===== src/rtl/dmem_cache_pkg.sv =====
// rtl/dmem_cache_pkg.sv - shared sizes, address fields and FSM encoding for dmem_cache
package dmem_cache_pkg;
  localparam int WORD_SIZE   = 16;
  localparam int LINE_WORDS  = 4;
  localparam int NUM_LINES   = 4;
  localparam int LINE_BITS   = WORD_SIZE * LINE_WORDS;

  localparam int OFFSET_LSB  = 0;
  localparam int OFFSET_MSB  = 1;
  localparam int INDEX_LSB   = 2;
  localparam int INDEX_MSB   = 3;
  localparam int TAG_LSB     = 4;
  localparam int TAG_MSB     = 15;

  localparam int OFFSET_BITS = OFFSET_MSB - OFFSET_LSB + 1;
  localparam int INDEX_BITS  = INDEX_MSB - INDEX_LSB + 1;
  localparam int TAG_BITS    = TAG_MSB - TAG_LSB + 1;

  localparam logic [1:0] ST_IDLE      = 2'd0;
  localparam logic [1:0] ST_WRITEBACK = 2'd1;
  localparam logic [1:0] ST_ALLOCATE  = 2'd2;

  // Word 0 of a line sits in the least significant bits.
  function automatic logic [WORD_SIZE-1:0] line_word(input logic [LINE_BITS-1:0] line,
                                                     input logic [OFFSET_BITS-1:0] off);
    return line[off*WORD_SIZE +: WORD_SIZE];
  endfunction
endpackage


===== src/rtl/dmem_cache_line_array.sv =====
// rtl/dmem_cache_line_array.sv - tag/valid/dirty/data storage with one combinational read port
module cache_line_array
  import dmem_cache_pkg::*;
(
  input  logic                   clk,
  input  logic                   reset,
  input  logic [INDEX_BITS-1:0]  i_rd_index,
  output logic                   o_rd_valid,
  output logic                   o_rd_dirty,
  output logic [TAG_BITS-1:0]    o_rd_tag,
  output logic [LINE_BITS-1:0]   o_rd_line,
  input  logic                   i_wr_en,
  input  logic                   i_wr_fill,
  input  logic [INDEX_BITS-1:0]  i_wr_index,
  input  logic [TAG_BITS-1:0]    i_wr_tag,
  input  logic [LINE_BITS-1:0]   i_wr_line,
  input  logic [OFFSET_BITS-1:0] i_wr_offset,
  input  logic [WORD_SIZE-1:0]   i_wr_word
);
  logic [NUM_LINES-1:0] r_valid;
  logic [NUM_LINES-1:0] r_dirty;
  logic [TAG_BITS-1:0]  r_tag  [NUM_LINES];
  logic [LINE_BITS-1:0] r_data [NUM_LINES];

  assign o_rd_valid = r_valid[i_rd_index];
  assign o_rd_dirty = r_dirty[i_rd_index];
  assign o_rd_tag   = r_tag[i_rd_index];
  assign o_rd_line  = r_data[i_rd_index];

  // Line state: a fill makes the line valid and clean, a word merge marks it dirty.
  always_ff @(posedge clk) begin
    if (reset) begin
      r_valid <= '0;
      r_dirty <= '0;
    end else if (i_wr_en) begin
      if (i_wr_fill) begin
        r_valid[i_wr_index] <= 1'b1;
        r_dirty[i_wr_index] <= 1'b0;
      end else begin
        r_dirty[i_wr_index] <= 1'b1;
      end
    end
  end

  // Tag and data need no reset: every use is qualified by the valid bit.
  always_ff @(posedge clk) begin
    if (!reset && i_wr_en) begin
      if (i_wr_fill) begin
        r_tag[i_wr_index]  <= i_wr_tag;
        r_data[i_wr_index] <= i_wr_line;
      end else begin
        r_data[i_wr_index][i_wr_offset*WORD_SIZE +: WORD_SIZE] <= i_wr_word;
      end
    end
  end
endmodule


===== src/rtl/dmem_cache.sv =====
// rtl/dmem_cache.sv - direct-mapped write-back write-allocate data cache
module dmem_cache
  import dmem_cache_pkg::*;
(
  input  logic                 clk,
  input  logic                 reset,
  input  logic                 cpu_read,
  input  logic                 cpu_write,
  input  logic [WORD_SIZE-1:0] cpu_address,
  input  logic [WORD_SIZE-1:0] cpu_wdata,
  output logic [WORD_SIZE-1:0] cpu_rdata,
  output logic                 cpu_stall,
  output logic                 mem_read,
  output logic                 mem_write,
  output logic [WORD_SIZE-1:0] mem_address,
  output logic [LINE_BITS-1:0] mem_wdata,
  input  logic [LINE_BITS-1:0] mem_rdata,
  input  logic                 mem_ready,
  output logic [WORD_SIZE-1:0] hit_count,
  output logic [WORD_SIZE-1:0] miss_count
);
  logic [1:0]           r_state;
  logic                 r_retry;
  logic                 r_mem_read;
  logic                 r_mem_write;
  logic [WORD_SIZE-1:0] r_mem_address;
  logic [LINE_BITS-1:0] r_mem_wdata;
  logic [WORD_SIZE-1:0] r_rdata;
  logic [WORD_SIZE-1:0] r_hit_count;
  logic [WORD_SIZE-1:0] r_miss_count;

  logic [INDEX_BITS-1:0]  w_index;
  logic [OFFSET_BITS-1:0] w_offset;
  logic [TAG_BITS-1:0]    w_tag;
  logic                   w_req;
  logic                   w_hit;
  logic                   w_miss;
  logic                   w_rd_hit;
  logic                   w_merge;
  logic                   w_fill;
  logic                   w_line_valid;
  logic                   w_line_dirty;
  logic [TAG_BITS-1:0]    w_line_tag;
  logic [LINE_BITS-1:0]   w_line_data;
  logic [WORD_SIZE-1:0]   w_word;

  assign w_index  = cpu_address[INDEX_MSB:INDEX_LSB];
  assign w_offset = cpu_address[OFFSET_MSB:OFFSET_LSB];
  assign w_tag    = cpu_address[TAG_MSB:TAG_LSB];
  assign w_req    = cpu_read | cpu_write;

  // Lookup is only meaningful in IDLE; elsewhere the held request keeps stalling.
  assign w_hit    = (r_state == ST_IDLE) && w_line_valid && (w_line_tag == w_tag);
  assign w_miss   = w_req && (r_state == ST_IDLE) && !w_hit;
  assign w_rd_hit = cpu_read && w_hit;
  assign w_merge  = cpu_write && w_hit;
  assign w_fill   = (r_state == ST_ALLOCATE) && mem_ready;
  assign w_word   = line_word(w_line_data, w_offset);

  assign cpu_stall   = w_req && !w_hit;
  assign cpu_rdata   = w_rd_hit ? w_word : r_rdata;
  assign mem_read    = r_mem_read;
  assign mem_write   = r_mem_write;
  assign mem_address = r_mem_address;
  assign mem_wdata   = r_mem_wdata;
  assign hit_count   = r_hit_count;
  assign miss_count  = r_miss_count;

  cache_line_array u_lines (
    .clk         (clk),
    .reset       (reset),
    .i_rd_index  (w_index),
    .o_rd_valid  (w_line_valid),
    .o_rd_dirty  (w_line_dirty),
    .o_rd_tag    (w_line_tag),
    .o_rd_line   (w_line_data),
    .i_wr_en     (w_fill | w_merge),
    .i_wr_fill   (w_fill),
    .i_wr_index  (w_index),
    .i_wr_tag    (w_tag),
    .i_wr_line   (mem_rdata),
    .i_wr_offset (w_offset),
    .i_wr_word   (cpu_wdata)
  );

  // Miss handling: optional victim write-back, then line refill, with registered memory requests.
  always_ff @(posedge clk) begin
    if (reset) begin
      r_state       <= ST_IDLE;
      r_mem_read    <= 1'b0;
      r_mem_write   <= 1'b0;
      r_mem_address <= '0;
      r_mem_wdata   <= '0;
    end else begin
      case (r_state)
        ST_IDLE: begin
          if (w_miss) begin
            if (w_line_valid && w_line_dirty) begin
              r_state       <= ST_WRITEBACK;
              r_mem_write   <= 1'b1;
              r_mem_address <= {w_line_tag, w_index, 2'b00};
              r_mem_wdata   <= w_line_data;
            end else begin
              r_state       <= ST_ALLOCATE;
              r_mem_read    <= 1'b1;
              r_mem_address <= {w_tag, w_index, 2'b00};
            end
          end
        end
        ST_WRITEBACK: begin
          if (mem_ready) begin
            r_state       <= ST_ALLOCATE;
            r_mem_write   <= 1'b0;
            r_mem_read    <= 1'b1;
            r_mem_address <= {w_tag, w_index, 2'b00};
          end
        end
        ST_ALLOCATE: begin
          if (mem_ready) begin
            r_state    <= ST_IDLE;
            r_mem_read <= 1'b0;
          end
        end
        default: begin
          r_state     <= ST_IDLE;
          r_mem_read  <= 1'b0;
          r_mem_write <= 1'b0;
        end
      endcase
    end
  end

  // Counters: the hit that completes a refilled access consumes the retry flag instead of counting.
  always_ff @(posedge clk) begin
    if (reset) begin
      r_retry      <= 1'b0;
      r_hit_count  <= '0;
      r_miss_count <= '0;
    end else if (w_miss) begin
      r_retry      <= 1'b1;
      r_miss_count <= r_miss_count + 1'b1;
    end else if (w_req && w_hit) begin
      if (r_retry) begin
        r_retry <= 1'b0;
      end else begin
        r_hit_count <= r_hit_count + 1'b1;
      end
    end
  end

  // Last load data is held so cpu_rdata stays stable between loads.
  always_ff @(posedge clk) begin
    if (reset) begin
      r_rdata <= '0;
    end else if (w_rd_hit) begin
      r_rdata <= w_word;
    end
  end
endmodule


===== config.mk =====
export PLATFORM = asap7
export DESIGN_NAME = dmem_cache
export DESIGN_NICKNAME = d
export VERILOG_FILES = /design/src/rtl/dmem_cache_pkg.sv /design/src/rtl/dmem_cache_line_array.sv /design/src/rtl/dmem_cache.sv
export SDC_FILE = /design/constraint.sdc
export NUM_CORES = 1
export LEC_CHECK = 0
export BUFFER_PORTS_ARGS = -buffer_cell BUFx4_ASAP7_75t_R
export CAP_MARGIN = 5
export CORE_AREA = 3 3 35.5 27.6
export CORNER = BC
export CTS_CLUSTER_DIAMETER = 30
export DETAILED_ROUTE_END_ITERATION = 8
export DIE_AREA = 0 0 38.5 30.6
export PLACE_DENSITY = 0.66
export SLEW_MARGIN = 20
export SYNTH_ARGS = -nofsm -noshare
export SYNTH_HDL_FRONTEND = slang
export SYNTH_SLANG_ARGS = --single-unit
export TNS_END_PERCENT = 1

===== constraint.sdc =====
# times in ps, capacitances in fF
create_clock -name clk -period 350 [get_ports clk]
set_input_delay 35 -clock clk [delete_from_list [all_inputs] [get_ports clk]]
set_output_delay 35 -clock clk [all_outputs]
set_load 0.5 [all_outputs]

==> results of run 1 <==
-- metrics by stage --
| stage | instances | hold WS [ps] | power (uW) | util, % | TNS (ps) |
|---|---|---|---|---|---|
| after floorplan | 2317 | 33.27 | 3772 | - | 0 |
| after global placement | 2729 | 34.03 | 4031 | 43.77 | 0 |
| after detailed placement | 2729 | 34.30 | 4047 | 43.77 | 0 |
| after CTS | 2862 | 0.01240 | 5525 | 46.08 | -488.3 |
| after global routing | 2867 | 0.7068 | 5658 | 46.17 | -619.0 |
| final | 2867 | 4.883 | 5534 | 46.17 | -480.9 |
-- worst max path at each step --
stage / from / to
2_1_floorplan: cpu_address[2] / u_lines.r_data[2][22]
3_3_place_gp: cpu_address[3] / cpu_rdata[13]
3_5_place_dp: cpu_address[3] / cpu_rdata[8]
4_1_cts: u_lines.r_tag[2][5] / cpu_rdata[6]
5_1_grt: u_lines.r_tag[2][7] / cpu_rdata[6]
6_report: cpu_address[3] / cpu_rdata[11]
-- cell usage in the layout, fill, tap and decap left out, types with 3 or more instances in the layout --
| cell | instances |
|---|---|
| OAI22x1 | 33 |
| NAND2x1 | 96 |
| OR5x1 | 5 |
| DFFHQNx1 | 443 |
| AO22x1 | 22 |
| AND2x2 | 110 |
| AOI21x1 | 10 |
| INVx3 | 4 |
| OA21x2 | 74 |
| NOR2x2 | 3 |
| BUFx24 | 4 |
| BUFx4f | 6 |
| NOR2x1 | 96 |
| OR3x1 | 20 |
| BUFx3 | 135 |
| OA211x2 | 121 |
| BUFx16f | 20 |
| AO22x2 | 10 |
| OR4x1 | 25 |
| AND4x1 | 7 |
| BUFx4 | 226 |
| BUFx6f | 52 |
| INVx1 | 202 |
| BUFx8 | 3 |
| NAND2x2 | 9 |
| AOI211x1 | 38 |
| AO21x1 | 248 |
| BUFx2 | 82 |
| XNOR2x2 | 23 |
| AOI22x1 | 257 |
| OAI21x1 | 53 |
| AND2x4 | 6 |
| OR2x2 | 100 |
| AND3x1 | 74 |
-- registers in the layout, summed over array words and instances (netlist names), 2 cells and up --
signal,flops
u_lines.r_data,256
u_lines.r_dirty,4
hit_count,16
u_lines.r_tag,48
mem_wdata,64
miss_count,16
r_state,2
r_rdata,16
mem_address,14
u_lines.r_valid,4
-- area by class of cell --
| class | count | area, um^2 |
|---|---|---|
| Sequential cell | 443 | 129.2 |
| Inverter | 205 | 9.025 |
| Multi-Input combinational cell | 1455 | 159.9 |
| Tie cell | 2 | 0.08748 |
| Fill cell | 3747 | 424.6 |
| Clock buffer | 35 | 9.652 |
| Tap cell | 226 | 6.590 |
| Timing Repair Buffer | 496 | 48.93 |
| Clock inverter | 5 | 0.7436 |
-- report_power, final --
group	leakage, uW	internal (uW)	switching [uW]
clock	0.00996	787	701
combinational	0.166	718	554
sequential	0.0655	2500	273
-- worst min-delay path, cell delays in order --
cell    delay [ps]
BUFx2           11
BUFx4           20
AND3x1          12
AO21x1          12
-- cells by family (layout without fill, tap and decap cells) --
| family | count (synthesis) | in the layout | share of synthesized area (%) |
|---|---|---|---|
| AOI/OAI and AO/OA | 872 | 872 | 33.38 |
| xor gates and xnor gates | 23 | 23 | 1.173 |
| buffers and inverters | 417 | 741 | 8.293 |
| DFF | 443 | 443 | 41.09 |
| other | 1 | 2 | 0.01391 |
| and+or+nand+nor | 560 | 560 | 16.05 |
-- timing repair --
item                                    in CTS  in global routing
gates resized for setup                     20                  4
endpoints found under the hold margin      222                  2
pin swaps                                    4                  5
gates cloned                                 2                  1
hold buffers                                79                  1
setup buffers                               12                  3
endpoints found under the setup margin      17                 17
-- layer usage --
layer	global-route usage, %	wire [um]	vias to the layer above
M7	0	0	-
M6	0	0	0
M5	3.066	545	2
M4	3.210	1155	242
M3	17.46	4252	1659
M2	21.14	3438	13200
M1	-	-	8708
==> summary.json, run 1 <==
{
  "clock_network": {
    "cts.htree.levels": 1,
    "clock_sink_count": 443,
    "clockRootBuffer": "BUFx8",
    "tritoncts_clock_tree": "built",
    "cts_buffer_depth": 3,
    "clk_latency_ps": 75,
    "numCtsBuffers": 23,
    "clkSlewWorstSetupHoldPaths_ps": 15
  },
  "placement": {
    "placedInstanceArea_um2": 345.2,
    "buffer_ports.inserted": 229,
    "gp_congestion": 0.5924,
    "dp.final_hpwl_um": 6953,
    "placement.setup.worst_slack_ps": 0.6777
  },
  "global_routing": {
    "grt_max_degree": 85,
    "global_route.usage.total_pct": 9.185,
    "grt.overflow.total": 0,
    "vias_in_the_first_global_route": 21210,
    "grt_pass1_wl_um": 13520
  },
  "route": {
    "routedWlPerCell_um": 3.276,
    "route.vias.total": 23820,
    "drc": 0,
    "post_drt_via_cell_ratio": 8.307,
    "drt_iter0_markers": 422,
    "drtPass1Iterations": 5,
    "antenna_left": 0,
    "postRouteWirelength_um": 9393
  },
  "setup_path": {
    "cp_data_required_time_ps": 315,
    "critical_path.startpoint_type": "primary input",
    "crit_path_max_fanout": 76,
    "setup.worst_path.end_class": "primary output",
    "critical_path.max_stage_delay_ps": 47,
    "critical_path.most_common_cell": "AO21x1",
    "reg_to_reg_startpoint": "u_lines.r_tag[3][10]",
    "worst_ep_arrival_time_ps": 352,
    "critical_path.reg2reg.endpoint": "u_lines.r_data[0][61]",
    "crit_buf_inv": 4,
    "path_cells": "BUFx4 > BUFx6f > BUFx6f > AND2x2 > AO21x1 > OR2x2 > OA21x2 > NOR2x1 > AO21x1 > AO21x1 > OA21x2 > BUFx4",
    "worst_path_dominant_cell_family": "compound AO/OA/AOI/OAI gates",
    "worstSetupPathType": "in2out",
    "worst-r2r-cell-count": 9,
    "r2r_setup_slack_ps": 35,
    "slowest_stage": "AND2x2",
    "worstSetupPathDepth": 12
  },
  "die": {
    "overall_die_height_um": 30.60,
    "placeableCoreArea_um2": 788.6,
    "die_w_um": 38.50,
    "io-pin-count": 232,
    "initial_core_util_pct": 39.86,
    "rows": 90,
    "die-area_mm2": 0.001178
  },
  "sta": {
    "unrepaired_setup_endpoints_after_global_routing": "yes",
    "report.final.hold_viol_count": 0,
    "finalCritPeriodShare_pct": 110.7,
    "final-max-slew-violation-count": 0,
    "timing.fmax_mhz": 2582,
    "fin_ws_ps": -37.34,
    "slew_headroom_pct": 19.33,
    "worst-slew-pin-transition_ps": 258.1,
    "final.setup_skew_ps": 9.318,
    "final-setup-viol-count": 17,
    "fin_crit_ps": 387.3
  },
  "hold_path": {
    "min_to": "u_lines.r_tag[0][7]",
    "worstHoldStart": "cpu_address[11]",
    "hold_class": "in2reg",
    "hold_path_depth": 4
  },
  "logic_synthesis": {
    "postSynthCellCount": 2316,
    "synthFlopType": "DFFHQNx1",
    "async_flop_share_pct": 0,
    "synth_warnings": 1,
    "synth.largest_area_cell": "DFFHQNx1",
    "syn_area_cell_um2": 0.1357,
    "post-synth-top-area-fraction_pct": 41.09,
    "synth.yosys.seq_area_share_pct": 41.09,
    "ys_types": 40,
    "synth_top_cells_by_count": "443 x DFFHQNx1, 257 x AOI22x1, 248 x AO21x1",
    "synthTopCellsByArea": "DFFHQNx1 41%, AOI22x1 12%, AO21x1 6.9%",
    "synthMostInstantiatedCell": "DFFHQNx1",
    "ys_ff_latch": 443,
    "synthesis.area_um2": 314.4
  },
  "outcome": {
    "violations": "negative setup slack",
    "run_status": "complete, but fails checks"
  },
  "flow_run": {
    "maxCapViolations": 0
  },
  "power_and_ir_drop": {
    "p_leak_uw": 0.2412,
    "max-vdd-ir-drop_mv": 8.807,
    "power_density_mw_per_mm2": 15200
  },
  "layout": {
    "drive_above_1_share_pct": 37.90,
    "synthToLayoutAreaGrowth_pct": 15.82,
    "nNetsFinal": 2727,
    "layout_cell_area_excl_fill_um2": 364.1,
    "insertedDiodeCount": 0
  }
}
Note: power is estimated with default switching activity, not from simulation.
==> inputs of run 2 (changes only) <==
==> constraint.sdc (replaced) <==
# times in ps, capacitances in fF
create_clock -name clk -period 350 [get_ports clk]
set_input_delay 70 -clock clk [delete_from_list [all_inputs] [get_ports clk]]
set_output_delay 70 -clock clk [all_outputs]
set_load 0.5 [all_outputs]
==> summary.json, run 2 (synthesis results as in run 1) <==
{
  "outcome": {
    "run_status": "complete, but fails checks",
    "violations": "negative setup slack"
  },
  "die": {
    "die_w": {"value": 38.50, "unit": "um", "change": "unchanged"},
    "io-pin-count": {"value": 232, "change": "unchanged"},
    "rows": {"value": 90, "change": "unchanged"},
    "overall_die_height": {"value": 30.60, "unit": "um", "change": "unchanged"},
    "die-area": {"value": 0.001178, "unit": "mm^2", "change": "unchanged"},
    "placeableCoreArea": {"value": 788.6, "unit": "um^2", "change": "unchanged"},
    "initial_core_util": {"value": 39.86, "unit": "%", "change": "unchanged"}
  },
  "sta": {
    "final-setup-viol-count": {"value": 17, "change": "unchanged"},
    "finalCritPeriodShare": {"value": 119.9, "unit": "%", "change": "+9.2 points"},
    "final_total_negative_setup_slack": {"value": -1133, "unit": "ps", "change": "-652.4 ps"},
    "fin_crit": {"value": 419.5, "unit": "ps", "change": "+32.18 ps"},
    "final.setup_skew": {"value": 11.41, "unit": "ps", "change": "+2.091 ps"},
    "final-max-slew-violation-count": {"value": 0, "change": "unchanged"},
    "slew_headroom": {"value": 49.71, "unit": "%", "change": "+30 points"},
    "unrepaired_setup_endpoints_after_global_routing": "yes",
    "report.final.hold_viol_count": {"value": 0, "change": "unchanged"},
    "worst-slew-pin-transition": {"value": 160.9, "unit": "ps", "change": "-97.24 ps"},
    "fin_ws": {"value": -69.53, "unit": "ps", "change": "-32.18 ps"},
    "timing.fmax": {"value": 2384, "unit": "MHz", "change": "-7.7%"},
    "holdWs": {"value": 15.49, "unit": "ps", "change": "+10.61 ps"}
  },
  "power_and_ir_drop": {
    "p_leak": {"value": 0.2413, "unit": "uW", "change": "about the same"},
    "max-vdd-ir-drop": {"value": 7.568, "unit": "mV", "change": "-14%"},
    "power_density": {"value": 15080, "unit": "mW/mm^2", "change": "-0.76%"}
  },
  "setup_path": {
    "critical_path.startpoint_type": "flip-flop",
    "path_cells": "AND2x4 > AO21x2 > AND3x1 > OR4x1 > OR4x1 > OR3x2 > OR2x6 > BUFx12f > NAND2x1 > OA21x2 > BUFx4",
    "setup.worst_path.end_class": "primary output",
    "critical_path.max_stage_delay": {"value": 43, "unit": "ps", "change": "-4 ps"},
    "worst_ep_arrival_time": {"value": 350, "unit": "ps", "change": "-3 ps"},
    "worstSetupPathType": "reg2out",
    "crit_path_max_fanout": {"value": 10, "change": "-87%"},
    "critical_path.most_common_cell": "OR4x1",
    "slowest_stage": "DFFHQNx1",
    "cp_data_required_time": {"value": 280, "unit": "ps", "change": "-35 ps"}
  },
  "global_routing": {
    "grt_max_degree": {"value": 81, "change": "-4.7%"},
    "groute.layer.m3.usage": {"value": 16.26, "unit": "%", "change": "-1.2 points"},
    "vias_in_the_first_global_route": {"value": 20870, "change": "-1.6%"},
    "grt.overflow.total": {"value": 0, "change": "unchanged"},
    "grt_pass1_wl": {"value": 13130, "unit": "um", "change": "-2.9%"},
    "gr-max-usage-layer": "M2",
    "global_route.usage.total": {"value": 8.904, "unit": "%", "change": "-0.28 points"},
    "groute.layer.m4.usage": {"value": 3.731, "unit": "%", "change": "+0.52 points"},
    "groute.layer.m2.usage": {"value": 20.49, "unit": "%", "change": "-0.65 points"}
  },
  "layout": {
    "synthToLayoutAreaGrowth_pct": 15.04,
    "most_frequent_standard_cell_in_the_layout_excluding_fill_and_tap_cells": "DFFHQNx1",
    "drive_above_1_share": {"value": 36.81, "unit": "%", "change": "-1.1 points"},
    "largest_reg_flops": {"value": 256, "change": "unchanged"},
    "nNetsFinal": {"value": 2675, "change": "-1.9%"},
    "largest_register": "u_lines.r_data",
    "layout_cell_area_excl_fill": {"value": 361.6, "unit": "um^2", "change": "-0.67%"},
    "insertedDiodeCount": {"value": 0, "change": "unchanged"},
    "layout.cells.most_common_list": "443 x DFFHQNx1, 257 x AOI22x1, 245 x AO21x1, 224 x BUFx4, 202 x INVx1"
  },
  "route": {
    "drtPass1Iterations": {"value": 4, "change": "-1"},
    "drt_iter0_markers": {"value": 486, "change": "+15%"},
    "drc": {"value": 0, "change": "unchanged"},
    "route.vias.total": {"value": 23350, "change": "-2.0%"},
    "postRouteWirelength": {"value": 9147, "unit": "um", "change": "-2.6%"},
    "post_drt_via_cell_ratio": {"value": 8.295, "change": "-0.14%"},
    "antenna_left": {"value": 0, "change": "unchanged"},
    "routedWlPerCell": {"value": 3.249, "unit": "um", "change": "-0.82%"}
  },
  "clock_network": {
    "numCtsBuffers": {"value": 22, "change": "-4.3%"},
    "clock_sink_count": {"value": 443, "change": "unchanged"},
    "clk_latency": {"value": 77, "unit": "ps", "change": "+2 ps"},
    "holdBufCountCts": {"value": 0, "change": "-100%"},
    "cts_buffer_depth": {"value": 3, "change": "unchanged"},
    "tritoncts_clock_tree": "built",
    "cts.htree.levels": {"value": 1, "change": "unchanged"},
    "clkSlewWorstSetupHoldPaths": {"value": 19, "unit": "ps", "change": "+4 ps"},
    "clockRootBuffer": "BUFx8"
  },
  "placement": {
    "gp_congestion": {"value": 0.5824, "change": "-1.7%"},
    "buffer_ports.inserted": {"value": 229, "change": "unchanged"},
    "placedInstanceArea": {"value": 349.0, "unit": "um^2", "change": "+1.1%"},
    "dp.final_hpwl": {"value": 6914, "unit": "um", "change": "-0.55%"}
  },
  "flow_run": {
    "maxCapViolations": {"value": 0, "change": "unchanged"}
  },
  "hold_path": {
    "hold_class": "in2reg"
  }
}
[run 2: cell count changes in the layout (fill, tap and decap cells not counted), moves of 5 or more]
cell and change:
BUFx3 +19, BUFx6f +9, BUFx4f -5, BUFx2 -79
[run 2: critical path: cells and delay by family, from the launching register on]
kind | cells | cell delay [ps]
AOI/OAI and AO/OA | 2 | 36
buffers and inverters | 2 | 34
DFF | 1 | 43
and+or+nand+nor | 7 | 154
[run 2: layout make-up]
type	count	area, um^2
clock buffers	32	9.171
flip-flops and latches	443	129.2
inverters	205	9.025
repair buffers	445	46.83
multi-input cells	1455	160.0
well taps	226	6.590
clock inverters	7	0.7873
tie cells	2	0.08748
fillers	3704	427.0
[run 2: metrics by stage]
stage / std cells / util [%] / setup WS [ps] / power (uW)
detailed placement: 2762 / 44.25 / -66.05 / 4051
finish: 2815 / 45.86 / -69.53 / 5455
global route: 2815 / 45.86 / -74.43 / 5579
global placement: 2762 / 44.25 / -64.99 / 4034
CTS: 2813 / 45.80 / -68.21 / 5458
floorplan: 2317 / - / -6.310 / 3773
[run 2: path summary, 6_finish.rpt]
check / start / to / slack [ps] / depth (start not counted)
max: u_lines.r_tag[3][10] / cpu_rdata[3] / -70 / 11
min: reset / mem_wdata[33] / 15 / 2
max reg2reg: u_lines.r_tag[3][10] / mem_wdata[5] / 0.7 / 10
min reg2reg: u_lines.r_data[2][60] / u_lines.r_data[2][60] / 35 / 1
[run 2: metal layers]
metal  wire length [um]  share of wire, %
M2                 3446                38
M7                    0                 0
M4                 1131                12
M5                  574               6.3
M3                 3993                44
M6                    1             0.011
[run 2: where the power goes]
part           internal [uW]  leakage [uW]  switching, uW
clock network            758       0.00959            687
registers               2500        0.0655            271
logic                    702         0.166            539
total                   3960         0.241           1500
[run 2: repair_timing]
item	CTS	global route
setup buffers	9	2
endpoints found under the setup margin	17	36
gates cloned	3	0
pin swaps	12	9
hold endpoints to repair	0	0
resized for setup	27	9
==> inputs of run 3 (changes only) <==
--- a/config.mk
+++ b/config.mk
@@ -5,13 +5,14 @@
 export SDC_FILE = /design/constraint.sdc
 export NUM_CORES = 1
 export LEC_CHECK = 0
+export ABC_AREA = 1
 export BUFFER_PORTS_ARGS = -buffer_cell BUFx4_ASAP7_75t_R
 export CAP_MARGIN = 5
-export CORE_AREA = 3 3 35.5 27.6
+export CORE_AREA = 3 3 38.5 29.9
 export CORNER = BC
 export CTS_CLUSTER_DIAMETER = 30
 export DETAILED_ROUTE_END_ITERATION = 8
-export DIE_AREA = 0 0 38.5 30.6
+export DIE_AREA = 0 0 41.5 32.9
 export PLACE_DENSITY = 0.66
 export SLEW_MARGIN = 20
 export SYNTH_ARGS = -nofsm -noshare
==> summary.json, run 3 <==
{
  "clock_network": {
    "clockRootBuffer": "BUFx8",
    "cts.htree.levels": {"value": 1, "change": "unchanged"},
    "tritoncts_clock_tree": "built",
    "clkSlewWorstSetupHoldPaths": {"value": 15, "unit": "ps", "change": "-4 ps"},
    "clock_sink_count": {"value": 443, "change": "unchanged"},
    "clk_latency": {"value": 76, "unit": "ps", "change": "-2 ps"},
    "numCtsBuffers": {"value": 24, "change": "+9.1%"},
    "cts_buffer_depth": {"value": 3, "change": "unchanged"}
  },
  "setup_path": {
    "critPathLaunch": "cpu_address[2]",
    "critical_path.startpoint_type": "primary input",
    "path_cells": "BUFx4 > INVx6 > NOR2x1 > OAI21x1 > NAND2x1 > XOR2x2 > NAND3x2 > NOR2x1 > BUFx3 > AND4x2 > BUFx6f > OAI21x1 > NAND2x1 > BUFx4f",
    "cp_data_required_time": {"value": 280, "unit": "ps", "change": "about the same"},
    "worst_path_dominant_cell_family": "buffers and inverters",
    "slowest_stage": "XOR2x2",
    "worst_ep_arrival_time": {"value": 323, "unit": "ps", "change": "-26 ps"},
    "reg_to_reg_startpoint": "u_lines.r_tag[2][1]",
    "worstSetupPathType": "in2out",
    "crit_buf_inv": {"value": 5, "change": "+3"},
    "critical_path.max_stage_delay": {"value": 30, "unit": "ps", "change": "-13 ps"},
    "setup.worst_path.end_class": "primary output",
    "crit_path_max_fanout": {"value": 22, "change": "+12"}
  },
  "layout": {
    "insertedDiodeCount": {"value": 0, "change": "unchanged"},
    "synthToLayoutAreaGrowth_pct": 16.25,
    "most_frequent_standard_cell_in_the_layout_excluding_fill_and_tap_cells": "OAI21x1",
    "largest_register": "u_lines.r_data",
    "post-route-util": {"value": 46.52, "unit": "%", "change": "+0.66 points"},
    "largest_reg_flops": {"value": 256, "change": "unchanged"},
    "nNetsFinal": {"value": 3465, "change": "+30%"},
    "layout.cells.most_common_list": "660 x OAI21x1, 543 x INVx1, 443 x DFFHQNx1, 299 x BUFx3, 223 x BUFx4",
    "drive_above_1_share": {"value": 24.33, "unit": "%", "change": "-12 points"}
  },
  "outcome": {
    "violations": "negative setup slack",
    "run_status": "complete, but fails checks"
  },
  "logic_synthesis": {
    "postSynthCellCount": {"value": 2924, "change": "+26%"},
    "synthTopCellsByArea": "DFFHQNx1 34%, OAI21x1 21%, INVx1 6.4%",
    "synthesis.area": {"value": 375.1, "unit": "um^2", "change": "+19%"},
    "synthMostInstantiatedCell": "OAI21x1",
    "post-synth-top-area-fraction": {"value": 34.44, "unit": "%", "change": "-6.7 points"},
    "synth_warnings": {"value": 1, "change": "unchanged"},
    "synth_top_cells_by_count": "660 x OAI21x1, 548 x INVx1, 443 x DFFHQNx1",
    "synthFlopType": "DFFHQNx1",
    "synth.yosys.seq_area_share": {"value": 34.44, "unit": "%", "change": "-6.7 points"},
    "synth.largest_area_cell": "DFFHQNx1",
    "ys_ff_latch": {"value": 443, "change": "unchanged"},
    "syn_area_cell": {"value": 0.1283, "unit": "um^2", "change": "-5.5%"},
    "async_flop_share": {"value": 0, "unit": "%", "change": "unchanged"},
    "ys_types": {"value": 43, "change": "+7.5%"}
  },
  "flow_run": {
    "maxCapViolations": {"value": 0, "change": "unchanged"}
  },
  "placement": {
    "placement.setup.worst_slack": {"value": -41.69, "unit": "ps", "change": "+24.36 ps"},
    "buffer_ports.inserted": {"value": 229, "change": "unchanged"},
    "dp.final_hpwl": {"value": 7925, "unit": "um", "change": "+15%"},
    "gp_congestion": {"value": 0.5791, "change": "-0.57%"}
  },
  "sta": {
    "finalCritPeriodShare": {"value": 112.4, "unit": "%", "change": "-7.4 points"},
    "worst-slew-pin-transition": {"value": 218.7, "unit": "ps", "change": "+57.75 ps"},
    "fin_ws": {"value": -43.49, "unit": "ps", "change": "+26.04 ps"},
    "final-max-slew-violation-count": {"value": 0, "change": "unchanged"},
    "fin_crit": {"value": 393.5, "unit": "ps", "change": "-26.04 ps"},
    "final.setup_skew": {"value": 9.115, "unit": "ps", "change": "-2.295 ps"},
    "report.final.hold_viol_count": {"value": 0, "change": "unchanged"},
    "final_total_negative_setup_slack": {"value": -650.1, "unit": "ps", "change": "+483.2 ps"},
    "final-setup-viol-count": {"value": 17, "change": "unchanged"},
    "slew_headroom": {"value": 31.67, "unit": "%", "change": "-18 points"},
    "timing.fmax": {"value": 2541, "unit": "MHz", "change": "+6.6%"},
    "unrepaired_setup_endpoints_after_global_routing": "yes"
  },
  "route": {
    "route.vias.total": {"value": 26880, "change": "+15%"},
    "drt_iter0_markers": {"value": 530, "change": "+9.1%"},
    "drc": {"value": 0, "change": "unchanged"},
    "drtPass1Iterations": {"value": 4, "change": "unchanged"},
    "postRouteWirelength": {"value": 9932, "unit": "um", "change": "+8.6%"},
    "antenna_left": {"value": 0, "change": "unchanged"},
    "post_drt_via_cell_ratio": {"value": 7.409, "change": "-11%"},
    "routedWlPerCell": {"value": 2.738, "unit": "um", "change": "-16%"}
  },
  "die": {
    "rows": {"value": 98, "change": "+8.9%"},
    "overall_die_height": {"value": 32.90, "unit": "um", "change": "+7.5%"},
    "die-area": {"value": 0.001365, "unit": "mm^2", "change": "+16%"},
    "die_w": {"value": 41.50, "unit": "um", "change": "+7.8%"},
    "io-pin-count": {"value": 232, "change": "unchanged"},
    "initial_core_util": {"value": 40.02, "unit": "%", "change": "+0.15 points"},
    "placeableCoreArea": {"value": 937.3, "unit": "um^2", "change": "+19%"}
  },
  "global_routing": {
    "global_route.usage.total": {"value": 8.469, "unit": "%", "change": "-0.44 points"},
    "grt.overflow.total": {"value": 0, "change": "unchanged"},
    "vias_in_the_first_global_route": {"value": 23270, "change": "+11%"},
    "grt_max_degree": {"value": 69, "change": "-15%"},
    "grt_pass1_wl": {"value": 14420, "unit": "um", "change": "+9.8%"}
  },
  "power_and_ir_drop": {
    "intPower": {"value": 4062, "unit": "uW", "change": "+2.6%"},
    "netSwitchingPower": {"value": 1965, "unit": "uW", "change": "+31%"},
    "clkPwrFrac": {"value": 24.7, "unit": "%", "change": "-1.8 points"},
    "max-vdd-ir-drop": {"value": 7.206, "unit": "mV", "change": "-4.8%"},
    "power_density": {"value": 13820, "unit": "mW/mm^2", "change": "-8.4%"},
    "swShare": {"value": 32.60, "unit": "%", "change": "+5.2 points"},
    "seq_power_share": {"value": 43.9, "unit": "%", "change": "-6.9 points"},
    "p_leak": {"value": 0.2646, "unit": "uW", "change": "+9.7%"},
    "power_frac_comb": {"value": 31.4, "unit": "%", "change": "+8.6 points"}
  },
  "hold_path": {
    "hold_class": "in2reg",
    "worstHoldStart": "cpu_address[12]"
  }
}
==> run 3: cell types whose count changed after synthesis, sizes merged, moves of 101 or more <==
cell	previous run	this run
AOI21	10	203
AO21	249	98
OAI21	53	660
AOI22	257	24
AND2	116	10
NOR2	99	255
INV	205	555
OR2	101	0
OA211	121	13
==> run 3: power groups by stage <==
stage / Sequential [uW] / Clock (uW) / Combinational (uW)
after global routing: 2660 / 1550 / 1980
after global placement: 2720 / 0 / 1830
after floorplan: 2700 / 0 / 1430
after CTS: 2650 / 1500 / 1890
final: 2650 / 1490 / 1890
after detailed placement: 2720 / 0 / 1840
==> run 3: final timing paths <==
| kind | to | slack [ps] | depth (start not counted) |
|---|---|---|---|
| setup / recovery | cpu_rdata[9] | -43 | 14 |
| hold / removal | u_lines.r_tag[3][8] | 17 | 2 |
| setup reg to reg | u_lines.r_data[1][34] | 48 | 16 |
| hold reg to reg | mem_wdata[60] | 36 | 1 |
==> run 3: area by class of cell <==
type                            count  area (um^2)
Fill cell                        4647        501.3
Multi-Input combinational cell   1711        200.2
Sequential cell                   443        129.2
Timing Repair Buffer              627        64.22
Inverter                          555        24.58
Clock buffer                       37        9.462
Tap cell                          246        7.173
Clock inverter                      7        1.123
Tie cell                            2      0.08748
==> run 3: what timing repair did <==
item / CTS / global route
endpoints found under the setup margin: 17 / 17
hold buffers: 0 / 0
gates cloned: 1 / 0
endpoints found under the hold margin: 0 / 0
pin swaps: 19 / 9
resized for setup: 11 / 4
setup buffers: 26 / 4
==> run 3: cells by family after synthesis <==
logic type | after synthesis | share of synthesized area [%]
and+or+nand+nor | 540 | 16.15
DFF | 443 | 34.44
other | 1 | 0.01166
buffers and inverters | 769 | 12.30
xor gates and xnor gates | 23 | 0.9874
AOI/OAI and AO/OA | 1148 | 36.11
==> run 3: per-layer routing <==
layer  track usage (%)  vias up  wire length, um
M1                   -    10430                -
M2               20.68    14830             3993
M3               15.99     1373             4482
M4               2.252      245              975
M5               2.354        4              480
M6                   0        0                1
M7                   0        -                0
==> run 3: worst reg2reg max path, stage delays in order, from the launching register on <==
cell	delay (ps)
DFFHQNx1	42
NOR2x1	14
INVx1	9
AOI21x1	12
BUFx3	18
OAI21x1	9
NAND2x2	12
BUFx3	17
NOR3x1	12
NAND2x1	18
NOR3x2	17
BUFx6f	19
AOI21x1	23
BUFx3	22
BUFx3	24
OAI21x1	12
OAI21x1	9
==> run 3: per-stage QoR <==
stage	total power (uW)	hold slack, ps	area, um^2	cells
floorplan	4130	35.11	375.2	2925
global placement	4542	36.04	421.9	3552
detailed placement	4554	36.22	421.9	3552
CTS	6034	11.49	435.3	3623
global route	6188	11.59	436.0	3628
finish	6027	16.59	436.0	3628
